--- src/rtl/wb_pkg.sv ---
// Shared types and helpers for the Wishbone load/store initiator.
package wb_pkg;

  // Access size as encoded on req_size.
  typedef enum logic [1:0] {
    SIZE_B = 2'b00,
    SIZE_H = 2'b01,
    SIZE_W = 2'b10,
    SIZE_X = 2'b11
  } size_e;

  // Initiator FSM states.
  typedef enum logic [2:0] {
    StIdle   = 3'd0,
    StRd     = 3'd1,
    StWr     = 3'd2,
    StRmwRd  = 3'd3,
    StRmwGap = 3'd4,
    StRmwWr  = 3'd5,
    StResp   = 3'd6
  } state_e;

  // True when the request can never be issued on the bus: a misaligned half or word,
  // or the illegal size encoding.
  function automatic logic misaligned(input size_e size, input logic [1:0] addr_lo);
    case (size)
      SIZE_B:  return 1'b0;
      SIZE_H:  return addr_lo[0];
      SIZE_W:  return addr_lo != 2'b00;
      default: return 1'b1;
    endcase
  endfunction

endpackage

--- src/rtl/WB4.sv ---
// Wishbone B4 classic bus bundle (32-bit data, word addressed, no byte selects).
interface WB4;
  logic [31:0] ADR;
  logic [31:0] DAT_O;
  logic [31:0] DAT_I;
  logic        WE;
  logic        STB;
  logic        CYC;
  logic        ACK;

  modport master (
    output ADR, DAT_O, WE, STB, CYC,
    input  DAT_I, ACK
  );

  modport slave (
    input  ADR, DAT_O, WE, STB, CYC,
    output DAT_I, ACK
  );
endinterface

--- src/rtl/wb_lane_align.sv ---
// Byte-lane steering: extracts and extends load data from a bus word, and merges
// sub-word store data into a previously read bus word.
module wb_lane_align
  import wb_pkg::*;
(
  input  logic [31:0] word,
  input  logic [1:0]  addr,
  input  size_e       size,
  input  logic        is_unsigned,
  input  logic [31:0] wdata,
  output logic [31:0] rdata_ext,
  output logic [31:0] merged_word
);

  logic [31:0] shifted;

  // Load path: bring the addressed lane down to bit 0, then sign- or zero-extend.
  always_comb begin
    shifted   = word >> {addr, 3'b000};
    rdata_ext = word;
    case (size)
      SIZE_B:  rdata_ext = {{24{~is_unsigned & shifted[7]}}, shifted[7:0]};
      SIZE_H:  rdata_ext = {{16{~is_unsigned & shifted[15]}}, shifted[15:0]};
      default: rdata_ext = word;
    endcase
  end

  // Store path: overwrite only the addressed byte or half of the read word.
  always_comb begin
    merged_word = word;
    case (size)
      SIZE_B:  merged_word[{addr, 3'b000} +: 8]     = wdata[7:0];
      SIZE_H:  merged_word[{addr[1], 4'b0000} +: 16] = wdata[15:0];
      default: merged_word = wdata;
    endcase
  end

endmodule

--- src/rtl/wb_mem_master.sv ---
// Wishbone classic initiator for the core load/store port. One request at a time,
// sub-word stores done as a locked read-modify-write, and a no-ACK timeout.
module wb_mem_master
  import wb_pkg::*;
#(
  parameter int unsigned TIMEOUT_CYCLES = 255
) (
  input  logic        clk,
  input  logic        rst,
  input  logic        req_valid,
  output logic        req_ready,
  input  logic        req_we,
  input  logic [1:0]  req_size,
  input  logic        req_unsigned,
  input  logic [31:0] req_addr,
  input  logic [31:0] req_wdata,
  output logic        resp_valid,
  output logic [31:0] resp_rdata,
  output logic        resp_err,
  WB4.master          wb
);

  // A disabled timeout still needs a legal one-bit counter.
  localparam int unsigned TO_W = (TIMEOUT_CYCLES > 0) ? $clog2(TIMEOUT_CYCLES + 1) : 1;
  // Count value in the last permitted STB cycle; STB is high exactly TIMEOUT_CYCLES cycles.
  localparam logic [TO_W-1:0] TO_LAST = TO_W'(TIMEOUT_CYCLES - 1);

  state_e          state_q, state_d;
  logic            we_q, we_d;
  size_e           size_q, size_d;
  logic            uns_q, uns_d;
  logic [31:0]     addr_q, addr_d;
  logic [31:0]     wdata_q, wdata_d;
  logic [31:0]     rdat_q, rdat_d;
  logic            err_q, err_d;
  logic [TO_W-1:0] to_cnt_q, to_cnt_d;

  logic        strobe;
  logic        to_hit;
  logic [31:0] rdata_ext;
  logic [31:0] merged_word;

  assign strobe = (state_q == StRd) || (state_q == StWr) ||
                  (state_q == StRmwRd) || (state_q == StRmwWr);
  assign to_hit = (TIMEOUT_CYCLES != 0) && (to_cnt_q == TO_LAST);

  // The merged store word is a pure function of the captured read word, so it is
  // settled during the gap cycle and held stable through the write strobe.
  wb_lane_align u_lane_align (
    .word        (rdat_q),
    .addr        (addr_q[1:0]),
    .size        (size_q),
    .is_unsigned (uns_q),
    .wdata       (wdata_q),
    .rdata_ext   (rdata_ext),
    .merged_word (merged_word)
  );

  // Next-state: request latch, ACK handling and timeout abort.
  always_comb begin
    state_d  = state_q;
    we_d     = we_q;
    size_d   = size_q;
    uns_d    = uns_q;
    addr_d   = addr_q;
    wdata_d  = wdata_q;
    rdat_d   = rdat_q;
    err_d    = err_q;
    to_cnt_d = to_cnt_q;
    case (state_q)
      StIdle: begin
        if (req_valid) begin
          we_d     = req_we;
          size_d   = size_e'(req_size);
          uns_d    = req_unsigned;
          addr_d   = req_addr;
          wdata_d  = req_wdata;
          err_d    = misaligned(size_e'(req_size), req_addr[1:0]);
          to_cnt_d = '0;
          if (err_d) begin
            state_d = StResp;
          end else if (!req_we) begin
            state_d = StRd;
          end else if (size_e'(req_size) == SIZE_W) begin
            state_d = StWr;
          end else begin
            state_d = StRmwRd;
          end
        end
      end
      StRd, StWr, StRmwRd, StRmwWr: begin
        // ACK beats a simultaneous timeout expiry.
        if (wb.ACK) begin
          if ((state_q == StRd) || (state_q == StRmwRd)) begin
            rdat_d = wb.DAT_I;
          end
          state_d = (state_q == StRmwRd) ? StRmwGap : StResp;
        end else if (to_hit) begin
          err_d   = 1'b1;
          state_d = StResp;
        end else begin
          to_cnt_d = to_cnt_q + 1'b1;
        end
      end
      StRmwGap: begin
        // Bus stays locked; a held ACK from the read is absorbed here.
        to_cnt_d = '0;
        state_d  = StRmwWr;
      end
      StResp: begin
        state_d = StIdle;
      end
      default: begin
        state_d = StIdle;
      end
    endcase
  end

  // State registers with synchronous reset; reset abandons any access in flight.
  always_ff @(posedge clk) begin
    if (rst) begin
      state_q  <= StIdle;
      we_q     <= 1'b0;
      size_q   <= SIZE_B;
      uns_q    <= 1'b0;
      addr_q   <= '0;
      wdata_q  <= '0;
      rdat_q   <= '0;
      err_q    <= 1'b0;
      to_cnt_q <= '0;
    end else begin
      state_q  <= state_d;
      we_q     <= we_d;
      size_q   <= size_d;
      uns_q    <= uns_d;
      addr_q   <= addr_d;
      wdata_q  <= wdata_d;
      rdat_q   <= rdat_d;
      err_q    <= err_d;
      to_cnt_q <= to_cnt_d;
    end
  end

  assign wb.CYC   = strobe || (state_q == StRmwGap);
  assign wb.STB   = strobe;
  assign wb.WE    = (state_q == StWr) || (state_q == StRmwWr);
  assign wb.ADR   = {2'b00, addr_q[31:2]};
  assign wb.DAT_O = (state_q == StRmwWr) ? merged_word : wdata_q;

  // Response outputs are decoded straight from the state, so RESP lasts one cycle.
  always_comb begin
    req_ready  = (state_q == StIdle);
    resp_valid = (state_q == StResp);
    resp_err   = (state_q == StResp) && err_q;
    resp_rdata = ((state_q == StResp) && !err_q && !we_q) ? rdata_ext : '0;
  end

endmodule

--- src/flat_wrapper.sv ---
// flat-port wrapper written by rule: the top's interface ports become plain ports
module wb_mem_master_flat import wb_pkg::*;
#(
  parameter int unsigned TIMEOUT_CYCLES = 255
)
  (clk, rst, req_valid, req_ready, req_we, req_size, req_unsigned, req_addr, req_wdata, resp_valid, resp_rdata, resp_err, wb_ADR, wb_DAT_O, wb_WE, wb_STB, wb_CYC, wb_DAT_I, wb_ACK);
  WB4 wb_i ();
  input  logic clk;
  input  logic rst;
  input  logic req_valid;
  output logic req_ready;
  input  logic req_we;
  input  logic [1:0] req_size;
  input  logic req_unsigned;
  input  logic [31:0] req_addr;
  input  logic [31:0] req_wdata;
  output logic resp_valid;
  output logic [31:0] resp_rdata;
  output logic resp_err;
  output wire logic [$bits(wb_i.ADR)-1:0] wb_ADR;
  output wire logic [$bits(wb_i.DAT_O)-1:0] wb_DAT_O;
  output wire logic [$bits(wb_i.WE)-1:0] wb_WE;
  output wire logic [$bits(wb_i.STB)-1:0] wb_STB;
  output wire logic [$bits(wb_i.CYC)-1:0] wb_CYC;
  input wire logic [$bits(wb_i.DAT_I)-1:0] wb_DAT_I;
  input wire logic [$bits(wb_i.ACK)-1:0] wb_ACK;
  assign wb_ADR = wb_i.ADR;
  assign wb_DAT_O = wb_i.DAT_O;
  assign wb_WE = wb_i.WE;
  assign wb_STB = wb_i.STB;
  assign wb_CYC = wb_i.CYC;
  assign wb_i.DAT_I = wb_DAT_I;
  assign wb_i.ACK = wb_ACK;
  wb_mem_master #(.TIMEOUT_CYCLES(TIMEOUT_CYCLES)) u_core (.clk(clk), .rst(rst), .req_valid(req_valid), .req_ready(req_ready), .req_we(req_we), .req_size(req_size), .req_unsigned(req_unsigned), .req_addr(req_addr), .req_wdata(req_wdata), .resp_valid(resp_valid), .resp_rdata(resp_rdata), .resp_err(resp_err), .wb(wb_i));
endmodule
--- config.mk ---
export PLATFORM = ihp-sg13g2
export DESIGN_NAME = wb_mem_master_flat
export DESIGN_NICKNAME = d
export VERILOG_FILES = /design/src/rtl/wb_pkg.sv /design/src/rtl/WB4.sv /design/src/rtl/wb_lane_align.sv /design/src/rtl/wb_mem_master.sv /design/src/flat_wrapper.sv
export SDC_FILE = /design/constraint.sdc
export NUM_CORES = 1
export LEC_CHECK = 0
export ABC_AREA = 1
export BUFFER_PORTS_ARGS = -buffer_cell sg13g2_buf_2
export CAP_MARGIN = 10
export CORE_MARGIN = 24
export CORE_UTILIZATION = 60
export CTS_CLUSTER_SIZE = 5
export DETAILED_ROUTE_END_ITERATION = 6
export PLACE_DENSITY = 0.89
export REMOVE_ABC_BUFFERS = 1
export SYNTH_ARGS = -nofsm -noshare
export SYNTH_HDL_FRONTEND = slang
export SYNTH_SLANG_ARGS = --single-unit
--- constraint.sdc ---
create_clock -name clk -period 1.6 [get_ports clk]
set_input_delay 0.16 -clock clk [delete_from_list [all_inputs] [get_ports clk]]
set_output_delay 0.16 -clock clk [all_outputs]
set_load 0.02 [all_outputs]
==> results of run 1 <==
-- registers in the layout, summed over array words and instances, names as in the netlist --
signal / count
u_core.size_q: 2
u_core.we_q: 1
u_core.wdata_q: 32
u_core.state_q: 3
u_core.to_cnt_q: 8
u_core.rdat_q: 32
u_core.uns_q: 1
u_core.addr_q: 32
u_core.err_q: 1
-- timing repair --
action / 4_1_cts / 5_1_grt
setup buffers: 8 / 15
pin swaps: 4 / 13
gates cloned: 0 / 0
gates resized for setup: 27 / 74
setup endpoints to repair: 64 / 61
hold buffers: 0 / 0
-- worst min-delay path, delay by kind of cell --
| family | cells | cell delay, ns |
|---|---|---|
| buffers and inverters | 2 | 0.09 |
| AO/OA/AOI/OAI | 1 | 0.04 |
-- cells in the final DEF, fill, tap and decap left out, types with 3 or more instances in the layout --
cell type	count
buf_1	66
nor2_1	47
nand3_1	20
dfrbpq_2	5
a22oi_1	30
tiehi	112
a21oi_1	155
a21o_1	11
inv_2	12
nor2b_2	12
inv_4	3
buf_2	239
nor2_2	20
buf_4	11
inv_8	3
inv_1	116
dfrbpq_1	107
a21oi_2	3
nor2b_1	18
buf_16	18
nand2_2	16
nor3_1	6
o21ai_1	201
buf_8	28
nand2_1	136
-- cell type report --
class	instances	share of cell area, %
clock buffer	17	4.267
tie	114	4.712
inverter	134	4.588
multi-input combinational	685	35.01
sequential	112	31.30
timing repair buffer	345	20.13
-- stage by stage --
stage	setup slack, ns	power [uW]	TNS, ns	instance area [sq um]	hold WS (ns)
after global routing	-0.1094	12550	-1.896	17560	0.009697
after detailed placement	0.1193	9194	0	16070	0.2798
after CTS	0.004000	11590	0	16990	0.006994
after global placement	0.1190	9079	0	16070	0.2747
final	-0.04134	11980	-0.1909	17560	0.02325
after floorplan	-1.280	7513	-113.40	13200	0.2127
-- final timing paths --
kind	endpoint	slack (ns)	depth (start not counted)
worst max register to register	u_core.wdata_q[21]$_SDFFE_PP0P_	0.21	8
worst max-delay path	wb_DAT_O[20]	-0.04	9
worst min register to register	u_core.addr_q[5]$_SDFFE_PP0P_	0.29	2
worst min-delay path	u_core.rdat_q[25]$_SDFFE_PP0P_	0.02	3
-- routing by layer --
| metal | vias to the layer above | track usage [%] |
|---|---|---|
| Metal3 | 413 | 18.66 |
| Metal5 | - | 0 |
| Metal1 | 4105 | - |
| Metal2 | 3720 | 29.16 |
| Metal4 | 20 | 0.4619 |
-- cell families after synthesis --
kind of cell	Yosys count
compound gates	400
simple gates	281
buf+inv	255
flops	112
xor+xnor	2
mux	2
other cells	2
-- power groups by stage --
stage          logic (uW)  clock network [uW]  registers (uW)
2_1_floorplan        2210                   0            5310
3_3_place_gp         3840                   0            5240
3_5_place_dp         3940                   0            5260
4_1_cts              4050                2300            5230
5_1_grt              4840                2410            5300
6_report             4460                2280            5240
==> reports/metrics.csv, run 1 <==
stage;metric;value;unit
synthesis;ys_warn_count;1;
power_and_ir_drop;swShare;32.86;%
synthesis;syn_area;13710;sq um
setup_path;crit_type;reg -> out;
setup_path;worstPathMaxFanout;6;
synthesis;ys_ff_latch;112;
routing;ant_nets;0;
routing;topRoutingLayerUsed;Metal5;
cells_and_area;fin_util;79.03;%
sta;rsz0062_at_grt;true;
floorplan;fp-row-count;39;
cts;clkTransAtPathRegs;0.03;ns
routing;remaining_drc_errors;0;
placed_design;port_buffers;203;
cts;cts_buffers;17;
routing;wl_per_cell;26.23;um
sta;min_period;1.641;ns
synthesis;ys_top_cells_by_count;o21ai_1, a21oi_1, nand2_1, inv_1, dfrbpq_1;
power_and_ir_drop;leakage;0.4309;uW
synthesis;synth_comb_area_leader;compound AO/OA/AOI/OAI gates;
setup_path;critPathSlowestCell;dfrbpq_2;
floorplan;coreArea;22220;sq um
power_and_ir_drop;internal_power;8041;uW
power_and_ir_drop;comb_power_share;37.2;%
sta;max_slew_margin;85.73;%
cells_and_area;fillCellCount;908;
cts;clock_latency;0.30;ns
synthesis;synthMostInstantiatedCell;o21ai_1;
placed_design;dp.cells;1367;
placed_design;dpl.hpwl;28.62;mm
cells_and_area;regArea;5496;sq um
setup_path;cpLargestDelayFamily;buffers and inverters;
cells_and_area;layout-drive-gt1-share;26.51;%
setup_path;arrival;1.48;ns
floorplan;start_util;61.70;%
synthesis;synth_flop_cell;dfrbpq_1;
sta;timing.final.crit_share;102.6;%
cts;clockBufferDepth;2;
synthesis;synth.area.top_cells;dfrbpq_1, o21ai_1, a21oi_1, nand2_1, inv_1;
synthesis;yosysTopAreaCell;dfrbpq_1;
synthesis;syn_area_per_cell;13.01;sq um
synthesis;synthSimpleGateAreaFrac;16.78;%
sta;finalMaxSlewViolations;0;
cells_and_area;layout.cells.non_filler;1407;
outcome;violations;fanout limit, setup timing;
cells_and_area;multiInputGateArea;6147;sq um
setup_path;path_cells;buf_8, buf_1, nand2_1, inv_1, a22oi_1, o21ai_1, nand2_1, o21ai_1, buf_2;
sta;hold_violations;0;
power_and_ir_drop;pwr-share-seq;43.8;%
routing;wl_metal3;16.10;mm
setup_path;cp-startpoint;u_core.addr_q[1]$_SDFFE_PP0P_;
sta;drv_fanout;1;
power_and_ir_drop;p_switching;3935;uW
global_routing;grt_pass1_wl;53.24;mm
setup_path;worst_ep_required_time;1.44;ns
setup_path;end_kind;output pin;
floorplan;die_h;199.2;um
setup_path;crit_buf_inv;4;
synthesis;synth.mux.area_fraction;0.2779;%
global_routing;track_usage;11.77;%
cells_and_area;antennaDiodeCount;0;
cells_and_area;area_growth;28.08;%
cts;cts-root-buf;buf_8;
sta;clock-skew-final;0.002716;ns
routing;first_pass_iters;5;
floorplan;n_tap_cell;0;
routing;drt_iter0_drc;568;
global_routing;grt_remaining_overflow;0;
placed_design;gp_congestion;0.5876;
sta;tightest_slew;0.3579;ns
routing;vias_per_cell;5.869;
sta;max_freq;609.3;MHz
synthesis;ys_seq_area_share;40.02;%
floorplan;ios;206;
floorplan;dieWidth;199.2;um
routing;drt-metal2-wl;18.02;mm
power_and_ir_drop;ir_drop;16.51;mV
cts;htree_levels;4;
global_routing;first_global_vias;7838;
synthesis;synth_compound_area_share;27.19;%
synthesis;synthDistinctLibCells;30;
synthesis;synth_cells;1054;
routing;wl_metal4;2.645;mm
synthesis;synth_top_area_share;40.02;%
min_path;min_from;wb_DAT_I[25];
cells_and_area;nets;1513;
setup_path;startpoint_type;flip-flop;
cts;cts_tree;built;
outcome;status;finished, violations left;
power_and_ir_drop;power_density;682.1;nW/um^2
sta;timing.final.ws_setup;-0.04134;ns
global_routing;grt_max_degree;17;
sta;setup-violations-final;12;
setup_path;r2r_start;u_core.state_q[1]$_SDFFE_PP0P_;
global_routing;grt_antenna_before_repair;0;
floorplan;design.die.area;39660;sq um
setup_path;slowest_delay;0.24;ns
run;maxCapViolCount;0;
power_and_ir_drop;clock_power_share;19.0;%
routing;wirelength;36.91;mm
routing;routed-via-count;8258;
min_path;hp-class;in -> reg;
cts;clock-sinks;112;
synthesis;synth_xor_area_share;0.2118;%
(Power assumes the default switching activity.)
==> run 2, diff against run 1 <==
TNS_END_PERCENT = 1   (was not set)
==> run 2 against run 1 <==
The flow still finishes with violations (fanout limit, setup timing). Combinational power shrank 3%. Global-route usage is essentially flat. Maximum frequency shrank 1.5%. First-iteration DRC count grew 12%. Core utilization shrank 0.63 points. Setup slack lost 0.024 ns. Design area shrank 0.80%. Die area is the same. Sequential share of layout area grew 0.25 points.
==> reports/metrics.csv, run 2 (synthesis results as in run 1) <==
stage;metric;value;unit
outcome;status;finished, violations left;
outcome;violations;fanout limit, setup timing;
cells_and_area;layout_common_cells;buf_2, o21ai_1, a21oi_1, nand2_1, inv_1;
power_and_ir_drop;power_density;680.4;nW/um^2
global_routing;metal4_usage;0.3831;%
sta;timing.final.crit_share;104.1;%
setup_path;arrival;1.51;ns
routing;drt_iter0_drc;634;
setup_path;path_cells;buf_1, nand2_2, inv_8, a22oi_1, nand2_2, nand2_2, nand2_2, buf_8, nor2b_2, nor2_1, buf_2;
routing;first_pass_iters;5;
cts;cts_buffers;17;
cells_and_area;fin_util;78.40;%
floorplan;die_h;199.2;um
cells_and_area;layout_commonest_cell;buf_2;
floorplan;ios;206;
cts;clockBufferDepth;2;
cells_and_area;antennaDiodeCount;0;
cells_and_area;area_growth;27.06;%
routing;wl_per_cell;26.03;um
sta;max_freq;600.3;MHz
cts;clkTransAtPathRegs;0.03;ns
cells_and_area;fillCellCount;935;
run;maxCapViolCount;0;
power_and_ir_drop;leakage;0.4328;uW
cts;cts_tree;built;
cells_and_area;multiInputGateArea;6144;sq um
placed_design;placed_area;16070;sq um
cells_and_area;regArea;5496;sq um
global_routing;grt_pass1_wl;53.10;mm
global_routing;grtUsagemetal2;29.15;%
sta;drv_fanout;1;
routing;ant_nets;0;
setup_path;end_kind;output pin;
sta;tightest_slew;0.3657;ns
cts;clock_latency;0.30;ns
global_routing;first_global_vias;7829;
sta;min_period;1.666;ns
floorplan;coreArea;22220;sq um
cells_and_area;largestRegisters;u_core.addr_q (32), u_core.rdat_q (32), u_core.wdata_q (32);
global_routing;grt_remaining_overflow;0;
routing;vias_per_cell;5.867;
placed_design;dpl.hpwl;28.62;mm
routing;routed-via-count;8208;
setup_path;cp-startpoint;u_core.addr_q[1]$_SDFFE_PP0P_;
sta;setup-violations-final;10;
sta;clock-skew-final;0.004012;ns
min_path;min_from;wb_DAT_I[25];
floorplan;fp-row-count;39;
placed_design;gp_congestion;0.5876;
floorplan;design.die.area;39660;sq um
setup_path;worstPathMaxFanout;8;
setup_path;crit_buf_inv;4;
setup_path;crit_top_cell;nand2_2;
min_path;hp-class;in -> reg;
cts;htree_levels;4;
global_routing;top_usage_layer;Metal2;
floorplan;start_util;61.70;%
setup_path;worst_ep_required_time;1.44;ns
setup_path;crit_type;reg -> out;
global_routing;grt_antenna_before_repair;0;
sta;max_slew_margin;85.41;%
placed_design;port_buffers;203;
cells_and_area;layout-drive-gt1-share;26.52;%
routing;wirelength;36.41;mm
setup_path;cpLargestDelayFamily;simple AND/OR/NAND/NOR gates;
global_routing;grtUsagemetal3;18.64;%
cells_and_area;nets;1505;
routing;remaining_drc_errors;0;
setup_path;slowest_delay;0.24;ns
sta;rsz0062_at_grt;true;
sta;timing.final.ws_setup;-0.06583;ns
cells_and_area;final_cell_area;17420;sq um
setup_path;r2r_start;u_core.state_q[1]$_SDFFE_PP0P_;
setup_path;critPathSlowestCell;dfrbpq_2;
global_routing;grt_max_degree;17;
setup_path;startpoint_type;flip-flop;
cts;cts-root-buf;buf_8;
sta;hold_violations;0;
floorplan;n_tap_cell;0;
cts;clock-sinks;112;
global_routing;track_usage;11.75;%
power_and_ir_drop;ir_drop;14.61;mV
floorplan;dieWidth;199.2;um
sta;finalMaxSlewViolations;0;
run 2: changes by cell type in the layout (fill, tap and decap cells not counted):
| cell | delta |
|---|---|
| buf_16 | -2 |
| nor2_2 | -1 |
| buf_2 | +2 |
| inv_4 | -1 |
| buf_1 | -8 |
| inv_1 | +1 |
| nor2_1 | +1 |
run 2: through the flow:
stage / setup TNS [ns] / hold slack [ns] / setup WS, ns / std cells / total power, uW
finish: -0.1447 / 0.02336 / -0.06583 / 1399 / 11850
global route: -2.185 / 0.003789 / -0.1399 / 1399 / 12430
CTS: -0.2415 / 0.006994 / -0.04805 / 1391 / 11550
detailed placement: 0 / 0.2798 / 0.1193 / 1367 / 9194
global placement: 0 / 0.2747 / 0.1190 / 1367 / 9079
floorplan: -113.40 / 0.2127 / -1.280 / 1045 / 7513
run 2: path summary, 6_finish.rpt:
kind	end	slack, ns	depth (start not counted)
min reg2reg	u_core.addr_q[5]$_SDFFE_PP0P_	0.29	2
min	u_core.rdat_q[25]$_SDFFE_PP0P_	0.02	3
max	resp_rdata[17]	-0.07	11
max reg2reg	u_core.wdata_q[21]$_SDFFE_PP0P_	0.20	8
run 2: cell type report:
| class | count | share of cell area (%) |
|---|---|---|
| inverters | 134 | 4.593 |
| repair buffers | 337 | 19.54 |
| flip-flops and latches | 112 | 31.55 |
| multi-input cells | 685 | 35.27 |
| tie cells | 114 | 4.749 |
| clock buffers | 17 | 4.302 |
run 2: tightest hold or removal path, cell delays in order:
cell     delay, ns
buf_2         0.06
inv_1         0.03
a21oi_1       0.04
run 2: repair_timing:
item | in CTS | in global routing
setup buffers | 7 | 8
hold buffers | 0 | 0
resized for setup | 21 | 73
pin swaps | 3 | 6
endpoints found under the setup margin | 64 | 62
run 2: power breakdown:
part	total [uW]	internal (uW)	switching, uW
registers	5240	4830	409
logic	4340	1630	2700
clock network	2280	1500	778
run 2: metal layers:
metal | routed length, um | part of all wire [%]
Metal2 | 17670 | 49
Metal3 | 15970 | 44
Metal4 | 2720 | 7.5
Metal5 | 53 | 0.15
